===== config.mk =====
export PLATFORM = asap7
export DESIGN_NAME = rs232_hex_format
export DESIGN_NICKNAME = d
export VERILOG_FILES = /design/src/rtl/rs232_hex_format_pkg.sv /design/src/rtl/hex_nibble_to_ascii.sv /design/src/rtl/rs232_hex_format.sv
export SDC_FILE = /design/constraint.sdc
export NUM_CORES = 1
export LEC_CHECK = 0
export BUFFER_PORTS_ARGS = -buffer_cell BUFx4_ASAP7_75t_R
export CAP_MARGIN = 20
export CORE_MARGIN = 2
export CORE_UTILIZATION = 45
export CORNER = TC
export CTS_CLUSTER_DIAMETER = 10
export DETAILED_ROUTE_END_ITERATION = 12
export PLACE_DENSITY_LB_ADDON = 0.25
export SYNTH_ARGS = -nofsm -noshare
export SYNTH_HDL_FRONTEND = slang
export SYNTH_SLANG_ARGS = --single-unit

===== constraint.sdc =====
# times in ps, capacitances in fF
create_clock -name clock -period 280 [get_ports clock]
set_input_delay 14 -clock clock [delete_from_list [all_inputs] [get_ports clock]]
set_output_delay 14 -clock clock [all_outputs]
set_load 2 [all_outputs]

===== src/rtl/rs232_hex_format_pkg.sv =====
// Shared definitions for the RS232 hex formatter: ASCII constants, FSM encoding
// and the index-width helper.
package rs232_hex_format_pkg;

  localparam logic [7:0] ASCII_CR = 8'h0D;
  localparam logic [7:0] ASCII_LF = 8'h0A;
  localparam logic [7:0] ASCII_0  = 8'h30;
  localparam logic [7:0] ASCII_A  = 8'h41;

  typedef enum logic [1:0] {
    IDLE,
    HEX,
    CR,
    LF
  } fmt_state_t;

  // A single-nibble word still needs a one-bit index register.
  function automatic int index_width(input int nibbles);
    return (nibbles > 1) ? $clog2(nibbles) : 1;
  endfunction

endpackage


===== src/rtl/hex_nibble_to_ascii.sv =====
// Combinational 4-bit to uppercase ASCII hex digit converter, shared with the
// dump/monitor blocks.
module hex_nibble_to_ascii
  import rs232_hex_format_pkg::*;
(
  input  logic [3:0] nibble,
  output logic [7:0] ascii
);

  always_comb begin
    ascii = ASCII_0 + {4'h0, nibble};
    if (nibble > 4'd9) begin
      ascii = ASCII_A + {4'h0, nibble - 4'd10};
    end
  end

endmodule


===== src/rtl/rs232_hex_format.sv =====
// Formats binary words as uppercase ASCII hex (MS nibble first, optional CR LF)
// and streams the characters one byte at a time toward the RS232 transmitter.
module rs232_hex_format
  import rs232_hex_format_pkg::*;
#(
  parameter int WORD_WIDTH = 32,
  parameter bit NEWLINE    = 1'b1
) (
  input  logic                  clock,
  input  logic                  reset_n,
  input  logic [WORD_WIDTH-1:0] in_data,
  input  logic                  in_valid,
  output logic                  in_ready,
  output logic [7:0]            out_data,
  output logic                  out_valid,
  input  logic                  out_ready
);

  localparam int NIBBLES = WORD_WIDTH / 4;
  localparam int IDX_W   = index_width(NIBBLES);
  localparam logic [IDX_W-1:0] LAST_IDX = IDX_W'(NIBBLES - 1);

  fmt_state_t            state;
  logic [IDX_W-1:0]      index;
  logic [WORD_WIDTH-1:0] shift;
  logic [3:0]            nibble;
  logic [7:0]            digit;
  logic                  transfer;

  // On accept the top digit comes straight from in_data, so the shift register
  // only ever holds the digits that are still to be sent.
  assign nibble   = (state == IDLE) ? in_data[WORD_WIDTH-1 -: 4] : shift[WORD_WIDTH-1 -: 4];
  assign transfer = out_valid && out_ready;

  hex_nibble_to_ascii u_conv (
    .nibble (nibble),
    .ascii  (digit)
  );

  always_ff @(posedge clock) begin
    if (!reset_n) begin
      state     <= IDLE;
      index     <= '0;
      shift     <= '0;
      in_ready  <= 1'b0;
      out_valid <= 1'b0;
      out_data  <= 8'h00;
    end else begin
      case (state)
        IDLE: begin
          in_ready <= 1'b1;
          if (in_valid && in_ready) begin
            shift     <= in_data << 4;
            index     <= LAST_IDX;
            out_data  <= digit;
            out_valid <= 1'b1;
            in_ready  <= 1'b0;
            state     <= HEX;
          end
        end
        HEX: begin
          if (transfer) begin
            if (index != '0) begin
              index    <= index - 1'b1;
              out_data <= digit;
              shift    <= shift << 4;
            end else if (NEWLINE) begin
              out_data <= ASCII_CR;
              state    <= CR;
            end else begin
              out_valid <= 1'b0;
              in_ready  <= 1'b1;
              state     <= IDLE;
            end
          end
        end
        CR: begin
          if (transfer) begin
            out_data <= ASCII_LF;
            state    <= LF;
          end
        end
        LF: begin
          if (transfer) begin
            out_valid <= 1'b0;
            in_ready  <= 1'b1;
            state     <= IDLE;
          end
        end
        default: state <= IDLE;
      endcase
    end
  end

endmodule


==> impl_metrics.env <==
export IMPL_worst_slew_pin_slew_ps=95.36
export IMPL_dieArea_um2=154.5
export IMPL_critical_path_class="register to register"
export IMPL_nFillCells=354
export IMPL_synthFlopType="DFFHQNx1"
export IMPL_die_x_um=12.43
export IMPL_yosys_area_top_type="DFFHQNx1"
export IMPL_dr_pass1_iters=4
export IMPL_slowest_delay_ps=77
export IMPL_synth_top_area_share_pct=37.37
export IMPL_synth_comb_area_leader="compound AO/OA/AOI/OAI gates"
export IMPL_finalWirelength_um=607
export IMPL_routedWlPerCell_um=1.720
export IMPL_critPathRequiredTime_ps=322
export IMPL_area_growth_pct=25.52
export IMPL_clock_skew_ps=5.162
export IMPL_wl_m3_um=282
export IMPL_start_kind="register"
export IMPL_synth_cell_types=31
export IMPL_gp_congestion=0.5748
export IMPL_min_delay_start="in_data[12]"
export IMPL_syn_nets=268
export IMPL_fin_tns_setup_ps=0
export IMPL_portBuffers=44
export IMPL_setup_viol=0
export IMPL_clkTransAtPathRegs_ps=40
export IMPL_cts_buffers=5
export IMPL_slowest_stage="DFFHQNx1"
export IMPL_cts_path_max_buffers=2
export IMPL_wl_m4_um=50
export IMPL_yosysSeqAreaShare_pct=37.37
export IMPL_viasPerCell=6.348
export IMPL_maxCapViolations=0
export IMPL_drv_slew=0
export IMPL_num_antenna_cells=0
export IMPL_fin_nets=328
export IMPL_cts_htree_levels=2
export IMPL_leakagePower_nw=35.19
export IMPL_layout_drive_gt1_share_pct=44.37
export IMPL_vdd_ir_drop_max_v=0.003715
export IMPL_synth_cells=232
export IMPL_synth_compound_area_share_pct=35.69
export IMPL_finalCritPeriodShare_pct=97.84
export IMPL_hpwl_um=465
export IMPL_grt_pass1_wl_um=994
export IMPL_design_core_area_um2=67.80
export IMPL_ys_warn_count=1
export IMPL_hold_path_class="input port to register"
export IMPL_grt_use_total_pct=4.866
export IMPL_synth_seq_cells=41
export IMPL_clock_latency_ps=54
export IMPL_synthArstFlopShare_pct=0
export IMPL_end_kind="register"
export IMPL_rows=30
export IMPL_syn_area_per_cell_um2=0.1379
export IMPL_power_mw=0.5037
export IMPL_antenna_left=0
export IMPL_root_buffer="BUFx2"
export IMPL_grt_pass1_vias=2175
export IMPL_synth_adder_area_share_pct=0
export IMPL_synth_simple_area_share_pct=17.05
export IMPL_cp_data_arrival_time_ps=316
export IMPL_fin_crit_ps=274.0
export IMPL_drt_initial_drc_count=107
export IMPL_r2r_start="state[1]$_SDFFE_PN0P_"
export IMPL_vias=2241
export IMPL_finalHoldViolations=0
export IMPL_max_freq_ghz=3.650
export IMPL_startpoint="state[1]$_SDFFE_PN0P_"
export IMPL_slew_headroom_pct=70.20
export IMPL_cts_tree="done"
export IMPL_synth_xor_area_share_pct=0.5014
export IMPL_netlist_area_um2=31.99
export IMPL_cts_sinks=41
export IMPL_path_max_fanout=5
export IMPL_io_pins=46
export IMPL_drcViolationCount=0
export IMPL_grt_max_degree=32
export IMPL_path_cells="BUFx3 -> AND2x2 -> OR3x1 -> NAND3x1 -> BUFx3 -> AO21x1 -> AND2x2"
export IMPL_outcome="finished clean"
export IMPL_synth_area_leaders="DFFHQNx1 37%, AOI211x1 14%, OA211x2 11%"
export IMPL_drt_m2_wl_um=241
export IMPL_rsz0062_at_grt="false"
export IMPL_die_y_um=12.43
export IMPL_grt_overflow_total=0
export IMPL_initial_core_util_pct=47.18
export IMPL_power_per_cell_area_nw_per_um2=12540
-- cell usage after synthesis, drive strengths merged, types with 2 or more instances --
cell type  instances
OA21               7
AO32               4
AOI211            25
AND2               3
INV               25
OAI21              3
OR3                7
AOI21              2
OA211             29
BUF               19
AO221              2
AND3              10
DFFHQN            41
NOR2               5
AO21              10
NAND2             30
OR4                2
-- registers in the layout (all words and copies together), names as in the netlist --
name / flops
shift: 28
out_data: 6
index: 3
state: 2
in_ready: 1
out_valid: 1
-- kinds of logic after synthesis --
family | after synthesis
DFF | 41
AOI/OAI and AO/OA | 86
other | 1
and+or+nand+nor | 59
xor gates and xnor gates | 1
buffers and inverters | 44
-- power by group --
part / internal, mW / switching, mW
clock: 0.0923 / 0.0589
sequential: 0.203 / 0.0133
combinational: 0.0702 / 0.0655
-- metal layers --
| metal | share of wire [%] | GRT usage (%) | vias up |
|---|---|---|---|
| M3 | 46 | 9.286 | 104 |
| M7 | 0 | 0 | - |
| M1 | - | - | 950 |
| M4 | 8.2 | 2.067 | 28 |
| M5 | 5.3 | 1.636 | 0 |
| M2 | 40 | 10.76 | 1159 |
| M6 | 0 | 0 | 0 |
-- cells in the final DEF (no fill, tap or decap), types with 2 or more instances in the layout --
cell / netlist / routed
DFFHQNx1: 41 / 40
AO21x1: 9 / 9
OA21x2: 7 / 7
AOI21x1: 2 / 2
BUFx4: 0 / 44
AOI211x1: 25 / 25
AND3x1: 9 / 9
BUFx24: 0 / 2
AO221x1: 2 / 2
BUFx3: 3 / 17
AO32x1: 4 / 4
BUFx2: 10 / 15
NOR2x1: 5 / 5
OA211x2: 29 / 29
OR3x1: 7 / 6
NAND2x1: 29 / 29
INVx1: 25 / 24
AND2x2: 3 / 3
OAI21x1: 3 / 3
BUFx6f: 6 / 2
-- final timing paths --
check	endpoint	slack, ps	cells after the start
worst max register to register	out_data[5]$_SDFFE_PN0P_	6	7
worst min-delay path	shift[16]$_SDFFE_PN0P_	5	4
worst max-delay path	out_data[5]$_SDFFE_PN0P_	6	7
worst min register to register	shift[10]$_SDFFE_PN0P_	56	1
-- final cells by class --
cell class                 instances  area [um^2]  area share [%]
inverter                          25        1.108           2.760
tap                               60        1.750           4.357
clock buffer                       8        1.312           3.268
tie                                1      0.04374          0.1089
multi-input combinational        146        17.04           42.45
timing repair buffer              72        6.926           17.25
sequential                        41        11.97           29.81
-- worst max-delay path: cells and delay by family, from the launching register on --
| family | cells | cell delay, ps |
|---|---|---|
| DFF | 1 | 77 |
| buffers and inverters | 2 | 56 |
| AOI/OAI and AO/OA | 1 | 18 |
| and+or+nand+nor | 4 | 110 |
-- repair_timing --
action	CTS	global route
hold endpoints to repair	10	0
endpoints found under the setup margin	0	25
hold buffers	9	0
setup buffers	0	2
resized for setup	0	5
-- per-stage QoR --
stage	hold slack [ps]	cell area (um^2)	cells	utilization, %	worst slack, ps
6_report	5.307	40.15	353	59.23	6.036
5_1_grt	2.172	40.15	353	59.23	0.1526
4_1_cts	3.633	39.88	351	58.82	5.052
3_5_place_dp	45.78	37.91	334	55.91	11.95
3_3_place_gp	45.68	37.91	334	55.91	14.18
2_1_floorplan	20.96	31.99	232	-	8.383
(Power assumes the default switching activity.)
